File: src/rtl/game_pkg.sv
// Shared definitions for the falling-block scoring logic.
package game_pkg;
   localparam int LANES = 4;
   localparam int SCORE_W = 8;
   localparam logic [SCORE_W-1:0] SCORE_MAX = 8'hFF;

   typedef enum logic [1:0] {
      IDLE  = 2'd0,
      ARMED = 2'd1,
      HIT   = 2'd2
   } lane_state_t;
endpackage

File: src/rtl/lane_judge.sv
// One lane: key synchronizer, press edge detect, window judge FSM and
// hit-flash stretcher. Hit strobe is registered; miss/stray strobes come
// straight from the FSM so the parent can count them on the same edge.
module lane_judge
   import game_pkg::*;
#(
   parameter int FLASH_CYCLES = 5000000,
   parameter int FLASH_W      = 23
) (
   input  logic clock,
   input  logic resetn,
   input  logic i_pe,
   input  logic i_key_n,
   output logic o_hit,
   output logic o_miss,
   output logic o_stray,
   output logic o_flash
);
   logic               r_sync1, r_sync2, r_sync_prev;
   logic               w_press;
   lane_state_t        r_state, w_state_nxt;
   logic               w_hit_nxt, w_miss, w_stray;
   logic               r_hit;
   logic [FLASH_W-1:0] r_flash_cnt;

   // 2-FF synchronizer plus one delay stage for edge detection; released = 1
   always_ff @(posedge clock or negedge resetn) begin
      if (!resetn) begin
         r_sync1     <= 1'b1;
         r_sync2     <= 1'b1;
         r_sync_prev <= 1'b1;
      end else begin
         r_sync1     <= i_key_n;
         r_sync2     <= r_sync1;
         r_sync_prev <= r_sync2;
      end
   end

   // falling edge of the synchronized key: one cycle per physical press
   assign w_press = r_sync_prev & ~r_sync2;

   // lane state register
   always_ff @(posedge clock or negedge resetn) begin
      if (!resetn) r_state <= IDLE;
      else         r_state <= w_state_nxt;
   end

   // window judge: closing window beats a same-cycle press (counts as miss)
   always_comb begin
      w_state_nxt = r_state;
      w_hit_nxt   = 1'b0;
      w_miss      = 1'b0;
      w_stray     = 1'b0;
      case (r_state)
         IDLE: begin
            if (i_pe) begin
               if (w_press) begin
                  w_state_nxt = HIT;
                  w_hit_nxt   = 1'b1;
               end else begin
                  w_state_nxt = ARMED;
               end
            end else if (w_press) begin
               w_stray = 1'b1;
            end
         end
         ARMED: begin
            if (!i_pe) begin
               w_state_nxt = IDLE;
               w_miss      = 1'b1;
            end else if (w_press) begin
               w_state_nxt = HIT;
               w_hit_nxt   = 1'b1;
            end
         end
         HIT: begin
            if (!i_pe) w_state_nxt = IDLE;
         end
         default: w_state_nxt = IDLE;
      endcase
   end

   // registered hit strobe, high exactly one cycle
   always_ff @(posedge clock or negedge resetn) begin
      if (!resetn) r_hit <= 1'b0;
      else         r_hit <= w_hit_nxt;
   end

   // flash stretcher: reload on every hit, count down to zero
   always_ff @(posedge clock or negedge resetn) begin
      if (!resetn)                  r_flash_cnt <= '0;
      else if (r_hit)               r_flash_cnt <= FLASH_W'(FLASH_CYCLES);
      else if (r_flash_cnt != '0)   r_flash_cnt <= r_flash_cnt - 1'b1;
   end

   assign o_hit   = r_hit;
   assign o_miss  = w_miss;
   assign o_stray = w_stray;
   assign o_flash = (r_flash_cnt != '0);
endmodule

File: src/rtl/hit_judge.sv
// Scoring top: per-lane judges, event counting across all lanes in one
// cycle, clamped score and saturating miss counter.
module hit_judge
   import game_pkg::*;
#(
   parameter int LANES        = game_pkg::LANES,
   parameter int PENALTY      = 1,
   parameter int FLASH_CYCLES = 5000000,
   parameter int FLASH_W      = 23
) (
   input  logic               clock,
   input  logic               resetn,
   input  logic [LANES-1:0]   pressEnable,
   input  logic [LANES-1:0]   key_n,
   output logic [SCORE_W-1:0] score,
   output logic [SCORE_W-1:0] miss_count,
   output logic [LANES-1:0]   hit_flash,
   output logic [LANES-1:0]   hit_pulse
);
   localparam int CW = $clog2(LANES + 1);

   logic [LANES-1:0]   w_hit, w_miss, w_stray;
   logic [CW-1:0]      w_nh, w_ns, w_nm;
   logic signed [9:0]  w_sum;
   logic [8:0]         w_mc;
   logic [SCORE_W-1:0] w_score_nxt, w_miss_nxt;
   logic [SCORE_W-1:0] r_score, r_miss_cnt;

   for (genvar g = 0; g < LANES; g++) begin : g_lane
      lane_judge #(
         .FLASH_CYCLES (FLASH_CYCLES),
         .FLASH_W      (FLASH_W)
      ) u_lane (
         .clock   (clock),
         .resetn  (resetn),
         .i_pe    (pressEnable[g]),
         .i_key_n (key_n[g]),
         .o_hit   (w_hit[g]),
         .o_miss  (w_miss[g]),
         .o_stray (w_stray[g]),
         .o_flash (hit_flash[g])
      );
   end

   // count events of all lanes, then apply them in one signed update
   always_comb begin
      w_nh = '0;
      w_ns = '0;
      w_nm = '0;
      for (int i = 0; i < LANES; i++) begin
         w_nh = w_nh + CW'(w_hit[i]);
         w_ns = w_ns + CW'(w_stray[i]);
         w_nm = w_nm + CW'(w_miss[i]);
      end
      w_sum = 10'(r_score) + 10'(w_nh) - 10'(PENALTY) * 10'(w_ns);
      if (w_sum[9])      w_score_nxt = '0;
      else if (w_sum[8]) w_score_nxt = SCORE_MAX;
      else               w_score_nxt = w_sum[7:0];
      w_mc = 9'(r_miss_cnt) + 9'(w_nm);
      w_miss_nxt = w_mc[8] ? SCORE_MAX : w_mc[7:0];
   end

   // score and miss registers
   always_ff @(posedge clock or negedge resetn) begin
      if (!resetn) begin
         r_score    <= '0;
         r_miss_cnt <= '0;
      end else begin
         r_score    <= w_score_nxt;
         r_miss_cnt <= w_miss_nxt;
      end
   end

   assign score      = r_score;
   assign miss_count = r_miss_cnt;
   assign hit_pulse  = w_hit;
endmodule

File: config.mk
export PLATFORM = ihp-sg13g2
export DESIGN_NAME = hit_judge
export DESIGN_NICKNAME = d
export VERILOG_FILES = /design/src/rtl/game_pkg.sv /design/src/rtl/lane_judge.sv /design/src/rtl/hit_judge.sv
export SDC_FILE = /design/constraint.sdc
export NUM_CORES = 1
export LEC_CHECK = 0
export ABC_AREA = 1
export BUFFER_PORTS_ARGS = -buffer_cell sg13g2_buf_2
export CORE_MARGIN = 22
export CORE_UTILIZATION = 35
export DETAILED_ROUTE_END_ITERATION = 10
export SYNTH_ARGS = -nofsm -noshare
export SYNTH_HDL_FRONTEND = slang
export SYNTH_SLANG_ARGS = --single-unit
File: constraint.sdc
create_clock -name clock -period 3.1 [get_ports clock]
set_clock_uncertainty 0.15 [all_clocks]
set_input_delay 0.155 -clock clock [delete_from_list [all_inputs] [get_ports clock]]
set_output_delay 0.155 -clock clock [all_outputs]
set_load 0.1 [all_outputs]
Word-level counts from Yosys, hierarchy flattened
Index checks and enable logic that the tools add are counted.

operators by class
  muxes and demuxes = 63
  add/subtract/negate cells = 16
  reduce and logical (&&, ||, !) cells = 20
  bitwise operators = 8
  equality and inequality tests = 20

operators with widths
  operator                                                                  count
  23-bit 2-to-1 mux                                                         8
  23-bit nonzero test                                                       4
  23-bit by 1-bit subtractor with 23-bit output (second input constant)     4
  2-bit 2-to-1 mux                                                          20
  1-bit 2-to-1 mux                                                          28
  8-bit 2-to-1 mux                                                          3
  2-bit case mux with 3 select lines                                        4
  8-bit by 3-bit adder with 9-bit output                                    2
  2-bit inequality test (second input constant)                             8
  3-bit by 2-bit inequality test with 1-bit output (second input constant)  4
  3-bit AND reduction                                                       4
  9-bit by 3-bit subtractor with 10-bit output                              1
  2-bit by 1-bit adder with 3-bit output                                    3
  3-bit by 1-bit adder with 3-bit output                                    3
  2-bit by 1-bit equality test with 1-bit output (second input constant)    4
  2-bit equality test (second input constant)                               4
  2-bit zero test                                                           4
  2-bit nonzero test                                                        4
  2-bit OR reduction                                                        4
  1-bit by 1-bit adder with 2-bit output                                    3
  1-bit bitwise AND                                                         4
  1-bit inverter                                                            4

word-level totals
  word-level logic and storage cells = 153
  output and inout port bits = 24
  bits of input ports = 10
  flip-flop bits (word level) = 132

Logic depth before layout (Yosys ltp)
Gate-level depths: netlist of the first run.

  word-level depth = 11
  depth in mapped cells = 24
  depth with buffers taken out = 24

Hierarchy
From an unflattened synthesis of the first run, not the netlist that was laid out.

unflattened totals
  cells, all modules = 741
  area total of the unflattened synthesis = 11773.6 um2

modules (own cells, without submodules)
  module                             instances  sequential area each (um2)  cells an instance  area an instance (um2)
  lane_judge (g_lane[1].u_lane ...)  2          1420.7                      143                2409.5
  lane_judge (g_lane[3].u_lane)      1          1420.7                      144                2429.5
  lane_judge (g_lane[0].u_lane)      1          1420.7                      141                2396.8
  hit_judge                          1          783.8                       170                2128.3

Worst setup path before layout of the first run
Ideal clock, no wire load.

  path type = register to output
  start point = register g_lane[3].u_lane.r_flash_cnt[1]
  end point = output port hit_flash[3]
  stages on the path, launching flop included = 18
  arrival = 2.161 ns
  setup slack = 0.634 ns
  data required time = 2.795 ns
  path buffers = 1
  cells stage by stage = dfrbpq_1 -> nor2_2 -> nand3_1 -> nor2_2 -> nand3b_1 -> nor3_2 -> nand2_2 -> nor2_2 -> nand2_2 -> nor2_2 -> nand3b_1 -> nor2_2 -> nand2b_2 -> nor4_2 -> nand2b_2 -> nor2_2 -> nand2_2 -> buf_1

RTL lines
  item                    line              source
  from (decl)             lane_judge.sv:24  logic [FLASH_W-1:0] r_flash_cnt;
  from (signal assigned)  lane_judge.sv:92  else if (r_hit) r_flash_cnt <= FLASH_W'(FLASH_CYCLES);
  from (signal assigned)  lane_judge.sv:93  else if (r_flash_cnt != '0) r_flash_cnt <= r_flash_cnt - 1'b1;
  to (decl)               hit_judge.sv:17   output logic [LANES-1:0] hit_flash,

==> results of run 1 <==
[cell families (layout without fill, tap and decap cells)]
family | count (synthesis) | after routing
AOI/OAI and AO/OA | 98 | 98
xor gates and xnor gates | 53 | 53
buffers and inverters | 109 | 226
DFF | 132 | 132
and+or+nand+nor | 301 | 301
[flip-flops by register name (all words and copies together) (netlist names)]
| signal | count |
|---|---|
| g_lane.u_lane.o_hit | 4 |
| g_lane.u_lane.r_flash_cnt | 92 |
| g_lane.u_lane.r_state | 8 |
| g_lane.u_lane.r_sync1 | 4 |
| g_lane.u_lane.r_sync2 | 4 |
| g_lane.u_lane.r_sync_prev | 4 |
| miss_count | 8 |
| score | 8 |
[synthesized netlist by cell type]
cell type and count:
sg13g2_nor3_1 52, sg13g2_or4_1 1, sg13g2_nand2b_2 3, sg13g2_nand3b_1 5, sg13g2_xor2_1 20, sg13g2_nor2_2 6
sg13g2_nor2_1 61, sg13g2_nand2b_1 16, sg13g2_buf_1 18, sg13g2_nor4_1 6, sg13g2_nor2b_1 8, sg13g2_and3_1 1
sg13g2_or3_1 3, sg13g2_dfrbpq_1 132, sg13g2_buf_8 1, sg13g2_inv_1 89, sg13g2_a21o_1 2, sg13g2_o21ai_1 34
sg13g2_nor4_2 1, sg13g2_a21oi_1 62, sg13g2_inv_4 1, sg13g2_xnor2_1 33, sg13g2_and2_1 5, sg13g2_nand2_1 91
sg13g2_nand4_1 2, sg13g2_nand3_1 35, sg13g2_nor3_2 2, sg13g2_nand2_2 3
[area by class of cell]
cell class | count | share of cell area (%)
multi-input cells | 452 | 31.4
clock inverters | 4 | 0.162
inverters | 90 | 3.68
repair buffers | 83 | 5.58
flip-flops and latches | 132 | 48.0
clock buffers | 49 | 11.2
[critical path: stages, from the launching register on]
cell,delay (ns)
sg13g2_dfrbpq_1,0.19
sg13g2_nor2_2,0.08
sg13g2_nand3_1,0.13
sg13g2_nor2_2,0.11
sg13g2_nand3b_1,0.20
sg13g2_nor3_2,0.16
sg13g2_nand2_2,0.11
sg13g2_nor2_2,0.08
sg13g2_nand2_2,0.08
sg13g2_nor2_2,0.09
sg13g2_nand3b_1,0.14
sg13g2_nor2_2,0.10
sg13g2_nand2b_2,0.09
sg13g2_nor4_2,0.17
sg13g2_nand2b_2,0.10
sg13g2_nor2_2,0.08
sg13g2_nand2_2,0.15
sg13g2_buf_4,0.18
[metal layers]
layer | up-vias | global-route usage, %
Metal1 | 2583 | -
Metal2 | 1978 | 10.8
Metal3 | 38 | 7.45
Metal4 | 0 | 0
Metal5 | - | 0
[power by group through the flow]
stage          registers [W]  clock network, W  logic [W]
3_3_place_gp         0.00287                 0    0.00121
4_1_cts              0.00286           0.00217    0.00124
5_1_grt              0.00289           0.00226    0.00135
3_5_place_dp         0.00288                 0    0.00123
2_1_floorplan        0.00317                 0   0.000682
6_report             0.00286           0.00214    0.00123
[per-stage QoR]
step | total power (W) | setup WS, ns
detailed placement | 0.00410 | 0.426
global route | 0.00649 | -0.0374
floorplan | 0.00385 | 0.634
global placement | 0.00408 | 0.537
finish | 0.00622 | 0.191
CTS | 0.00627 | 0.0470
[worst max-delay path by stage]
stage | start | slack [ns] | to
finish | g_lane[3].u_lane.r_flash_cnt[1] | 0.19 | hit_flash[3]
global route | g_lane[3].u_lane.r_flash_cnt[1] | -0.04 | hit_flash[3]
CTS | g_lane[3].u_lane.r_flash_cnt[1] | 0.05 | hit_flash[3]
detailed placement | g_lane[3].u_lane.r_flash_cnt[1] | 0.43 | g_lane[3].u_lane.r_flash_cnt[6]
global placement | g_lane[3].u_lane.r_flash_cnt[1] | 0.54 | g_lane[3].u_lane.r_flash_cnt[14]
floorplan | g_lane[3].u_lane.r_flash_cnt[1] | 0.63 | hit_flash[3]
[what timing repair did]
item | CTS | global route
gates resized for setup | 0 | 1
setup buffers | 0 | 5
endpoints found under the setup margin | 0 | 2
endpoints found under the hold margin | 19 | 0
hold buffers | 9 | 0
==> flow_summary.ini, run 1 <==
[final_layout]
most-common-layout-cells = sg13g2_dfrbpq_1, sg13g2_inv_1, sg13g2_nand2_1
final_core_utilization_pct = 42.2
most_common_cell_after_layout_fill_and_taps_aside = sg13g2_dfrbpq_1
post_layout_nonfiller_instances = 810
multi_input_area_sq_um = 4230
regArea_sq_um = 6470
post-route-cell-area_sq_um = 13500
nFillCells = 1907
num_antenna_cells = 0
area_growth_syn_to_layout_pct = 18.7
layout-drive-gt1-share_pct = 12.2
nets = 818

[drt]
metal4_wire_length_um = 158
wl_metal3_mm = 7.25
vias = 4599
routed_wirelength_mm = 16.2
final_antenna_net_count = 0
initialDrtViolationCount = 185
drc = 0
highest_metal_used = Metal4
number_of_iterations_in_the_first_detailed_routing_pass = 4
route.layer.metal2.wl_mm = 8.84
drt-wirelength-per-cell_um = 20.1
routed_via_density = 5.68

[global_routing]
grt_pass1_vias = 4781
number_of_antenna_violations_at_the_first_check_in_global_routing = 0
globalRouteTotalUtil_pct = 4.47
grt-ovfl-total = 0
grt_pass1_wl_mm = 27.1
grt_start_max_net_pins = 17

[clocking]
ctsLongestPathBuffers = 3
clock_tree.htree_level_count = 5
worst_skew_pair.late_latency_ns = 0.37
tritoncts = built
clock-root-buffer = sg13g2_buf_8
cts.clk_slew.worst_paths_ns = 0.02
numCtsBuffers = 49
cts_num_sinks = 132

[die]
rows = 47
die_h_um = 224
core_area_sq_um = 31900
initial_utilization_pct = 35.6
chipWidth_um = 224
number_of_tap_instances = 0
floorplan.io_pins = 34
floorplan.die_area_sq_um = 50200

[sta]
timing.final.crit_share_pct = 93.9
setup_viol = 0
worst_slack_on_hold_paths_ns = 0.0405
rsz0062_at_grt = true
tns_ns = 0
worst_slew_pin_slew_ns = 0.251
fanout_violations = 1
maxSlewHeadroom_pct = 90.0
drv_slew = 0
timing.final.crit_period_ns = 2.91
report.final.hold_viol_count = 0
max_freq_ghz = 0.344

[logic_synthesis]
per_instance_average_area_after_synthesis_sq_um = 16.4
synth_largest_area_cell = sg13g2_dfrbpq_1
synth.net_count = 703
post_synth_main_area_contributors = sg13g2_dfrbpq_1, sg13g2_nand2_1, sg13g2_a21oi_1
synth_simple_gate_area_share_pct = 22.6
post_synth_mux_area_share_pct = 0
syn-instance-count = 693
ys_seq_elements = 132
main_combinational_cell_family_by_area_after_synthesis = simple AND/OR/NAND/NOR gates
synth-compound-area-share_pct = 7.90
netlist-cell-type-count = 28
synth_sequential_area_ratio_pct = 57.0
synth_xor_xnor_area_share_pct = 6.78
synth_top_cell_area_share_pct = 57.0
ys.warnings.count = 1
netlist_area_sq_um = 11300

[worst_hold_path]
timing.hold.worst_path_depth = 0
hold_path_startpoint = g_lane[2].u_lane.r_sync1
worstHoldEndpoint = g_lane[2].u_lane.r_sync2
hp-class = flop to flop

[place]
placement.io_buffers = 33
post-place-cells = 743
placed_wire_length_estimate_after_detailed_placement_mm = 11.7
place.gp.congestion = 0.493
placement.cell_area_sq_um = 11800

[setup_path]
worstRegToRegCells = 19
worst_ep_arrival_time_ns = 2.60
setup.worst_path.start_class = flop
critical_path_class = flop to primary output
cp_max_fo = 7
critical_path_required_ns = 2.79
worst_r2r_endpoint = g_lane[3].u_lane.r_flash_cnt[14]
timing.reg2reg.setup_slack_ns = 0.49
r2r_start = g_lane[3].u_lane.r_flash_cnt[1]
endpoint_kind = primary output

[power]
cell_internal_pwr_w = 0.00469
share_comb_of_total_power_pct = 19.7
power_per_cell_area_nw_per_um2 = 462
static-leakage-power_nw = 1240
p_sw_share_pct = 24.6
switching_pwr_w = 0.00153
seq_power_share_pct = 45.9
clock_power_share_pct = 34.4
peakVddDrop_mv = 6.96

[run_status]
failed_checks = max-fanout violations
outcome = complete, but fails checks

[run]
max_cap_violations = 0
Note: power is estimated with default switching activity, not from simulation.
==> inputs of run 2 (changes only) <==
--- a/config.mk
+++ b/config.mk
@@ -6,10 +6,11 @@
 export NUM_CORES = 1
 export LEC_CHECK = 0
 export ABC_AREA = 1
-export BUFFER_PORTS_ARGS = -buffer_cell sg13g2_buf_2
 export CORE_MARGIN = 22
 export CORE_UTILIZATION = 35
 export DETAILED_ROUTE_END_ITERATION = 10
+export DONT_BUFFER_PORTS = 1
+export GPL_ROUTABILITY_DRIVEN = 0
 export SYNTH_ARGS = -nofsm -noshare
 export SYNTH_HDL_FRONTEND = slang
 export SYNTH_SLANG_ARGS = --single-unit
==> flow_summary.ini, run 2 (same netlist as run 1, synthesis figures left out) <==
[final_layout]
most-common-layout-cells = sg13g2_dfrbpq_1, sg13g2_inv_1, sg13g2_nand2_1
final_core_utilization_pct = 41.3
largest_register_ffs = 92
max_flop_register = g_lane.u_lane.r_flash_cnt
nets = 779
layout-drive-gt1-share_pct = 8.82
area_growth_syn_to_layout_pct = 16.1
post-route-cell-area_sq_um = 13200
most_common_cell_after_layout_fill_and_taps_aside = sg13g2_dfrbpq_1
num_antenna_cells = 0

[clocking]
cts.clk_slew.worst_paths_ns = 0.03
worst_skew_pair.late_latency_ns = 0.37
clock_tree.htree_level_count = 5
ctsLongestPathBuffers = 3
clock-root-buffer = sg13g2_buf_8
cts_num_sinks = 132
numCtsBuffers = 49
tritoncts = built

[setup_path]
worst_ep_arrival_time_ns = 2.57
critical_path_class = flop to primary output
endpoint_kind = primary output
critical_path_required_ns = 2.79
setup.worst_path.start_class = flop
cp_max_fo = 5

[power]
cell_internal_pwr_w = 0.00464
p_sw_share_pct = 24.8
static-leakage-power_nw = 1250
peakVddDrop_mv = 8.57
switching_pwr_w = 0.00153
share_comb_of_total_power_pct = 13.8
seq_power_share_pct = 51.4
power_per_cell_area_nw_per_um2 = 468
clock_power_share_pct = 34.8

[sta]
max_freq_ghz = 0.348
final_critical_path_setup_slack_ns = 0.229
rsz0062_at_grt = true
timing.final.crit_share_pct = 92.6
fanout_violations = 2
setup_viol = 0
maxSlewHeadroom_pct = 78.2
worst_slew_pin_slew_ns = 0.547
drv_slew = 0
report.final.hold_viol_count = 0
timing.final.crit_period_ns = 2.87

[die]
core_area_sq_um = 31900
chipWidth_um = 224
floorplan.die_area_sq_um = 50200
floorplan.io_pins = 34
initial_utilization_pct = 35.6
number_of_tap_instances = 0
rows = 47
die_h_um = 224

[drt]
routed_wirelength_mm = 16.1
drt-wirelength-per-cell_um = 20.9
final_antenna_net_count = 0
routed_via_density = 5.81
number_of_iterations_in_the_first_detailed_routing_pass = 4
initialDrtViolationCount = 187
vias = 4479
drc = 0

[run_status]
failed_checks = max-fanout violations
outcome = complete, but fails checks

[global_routing]
number_of_antenna_violations_at_the_first_check_in_global_routing = 0
grt_pass1_vias = 4629
grt_pass1_wl_mm = 26.7
globalRouteTotalUtil_pct = 4.38
grt_start_max_net_pins = 133
grt-ovfl-total = 0

[worst_hold_path]
hp-class = flop to flop

[place]
placement.setup.worst_slack_ns = 0.346
placement.io_buffers = 0
placed_wire_length_estimate_after_detailed_placement_mm = 10.7
placement.cell_area_sq_um = 11400

[run]
max_cap_violations = 0
## run 2: cell count changes in the layout (fill, tap and decap cells not counted), sizes merged
cell	delta
buf	-39
## run 2: stage by stage
| step | hold slack [ns] | cells | setup TNS (ns) | total power, W |
|---|---|---|---|---|
| floorplan | 0.0336 | 693 | 0 | 0.00385 |
| global placement | 0.0346 | 697 | 0 | 0.00400 |
| detailed placement | 0.0342 | 697 | 0 | 0.00402 |
| CTS | -0.208 | 758 | 0 | 0.00620 |
| global route | 0.0320 | 771 | -0.0733 | 0.00645 |
| finish | 0.0402 | 771 | 0 | 0.00617 |
## run 2: repair_timing
item / CTS / global route
endpoints found under the hold margin: 152 / 132
setup endpoints to repair: 1 / 2
gates resized for setup: 1 / 3
cloned: 0 / 0
hold buffers: 8 / 2
setup buffers: 0 / 11
pin swaps: 0 / 6
## run 2: final timing paths
path | from | end | slack, ns | depth (start not counted)
setup / recovery | g_lane[3].u_lane.r_flash_cnt[0] | hit_flash[3] | 0.23 | 17
hold / removal | g_lane[3].u_lane.r_sync1 | g_lane[3].u_lane.r_sync2 | 0.04 | 0
setup reg to reg | g_lane[3].u_lane.r_flash_cnt[0] | g_lane[3].u_lane.r_flash_cnt[8] | 0.37 | 20
hold reg to reg | g_lane[3].u_lane.r_sync1 | g_lane[3].u_lane.r_sync2 | 0.04 | 0
max in group asynchronous | resetn | g_lane[0].u_lane.r_flash_cnt[9] | 2.28 | 2
min in group asynchronous | resetn | miss_count[4] | 0.44 | 2
## run 2: area by class of cell
type	count	area, sq um
Multi-Input combinational cell	452	4230
Fill cell	1937	18700
Timing Repair Buffer	44	457
Inverter	90	495
Clock inverter	4	21.8
Sequential cell	132	6470
Clock buffer	49	1500
## run 2: power by group through the flow
stage          clock, W  sequential, W  combinational (W)
4_1_cts         0.00218        0.00318           0.000834
3_5_place_dp          0        0.00319           0.000824
6_report        0.00215        0.00317           0.000851
2_1_floorplan         0        0.00317           0.000682
3_3_place_gp          0        0.00319           0.000801
5_1_grt         0.00227        0.00321           0.000969
## run 2: worst max-delay path, stage by stage, from the launching register on
cell and delay [ns]:
sg13g2_dfrbpq_1 0.18, sg13g2_nor2_2 0.09, sg13g2_nand3_1 0.13, sg13g2_nor2_2 0.10
sg13g2_nand3b_1 0.18, sg13g2_nor3_2 0.16, sg13g2_nand2_2 0.10, sg13g2_nor2_2 0.08
sg13g2_nand2_2 0.08, sg13g2_nor2_2 0.10, sg13g2_nand3b_1 0.17, sg13g2_nor2_2 0.11
sg13g2_nand2b_2 0.10, sg13g2_nor4_2 0.22, sg13g2_nand2b_2 0.11, sg13g2_nor2_2 0.08
sg13g2_nand2_2 0.10, sg13g2_buf_8 0.13
## run 2: metal layers
metal   up-vias  routed length [um]  track usage (%)
Metal5        -                   0                0
Metal4        0                 115                0
Metal3       36                7140             7.20
Metal2     1949                8830             10.7
Metal1     2494                   -                -
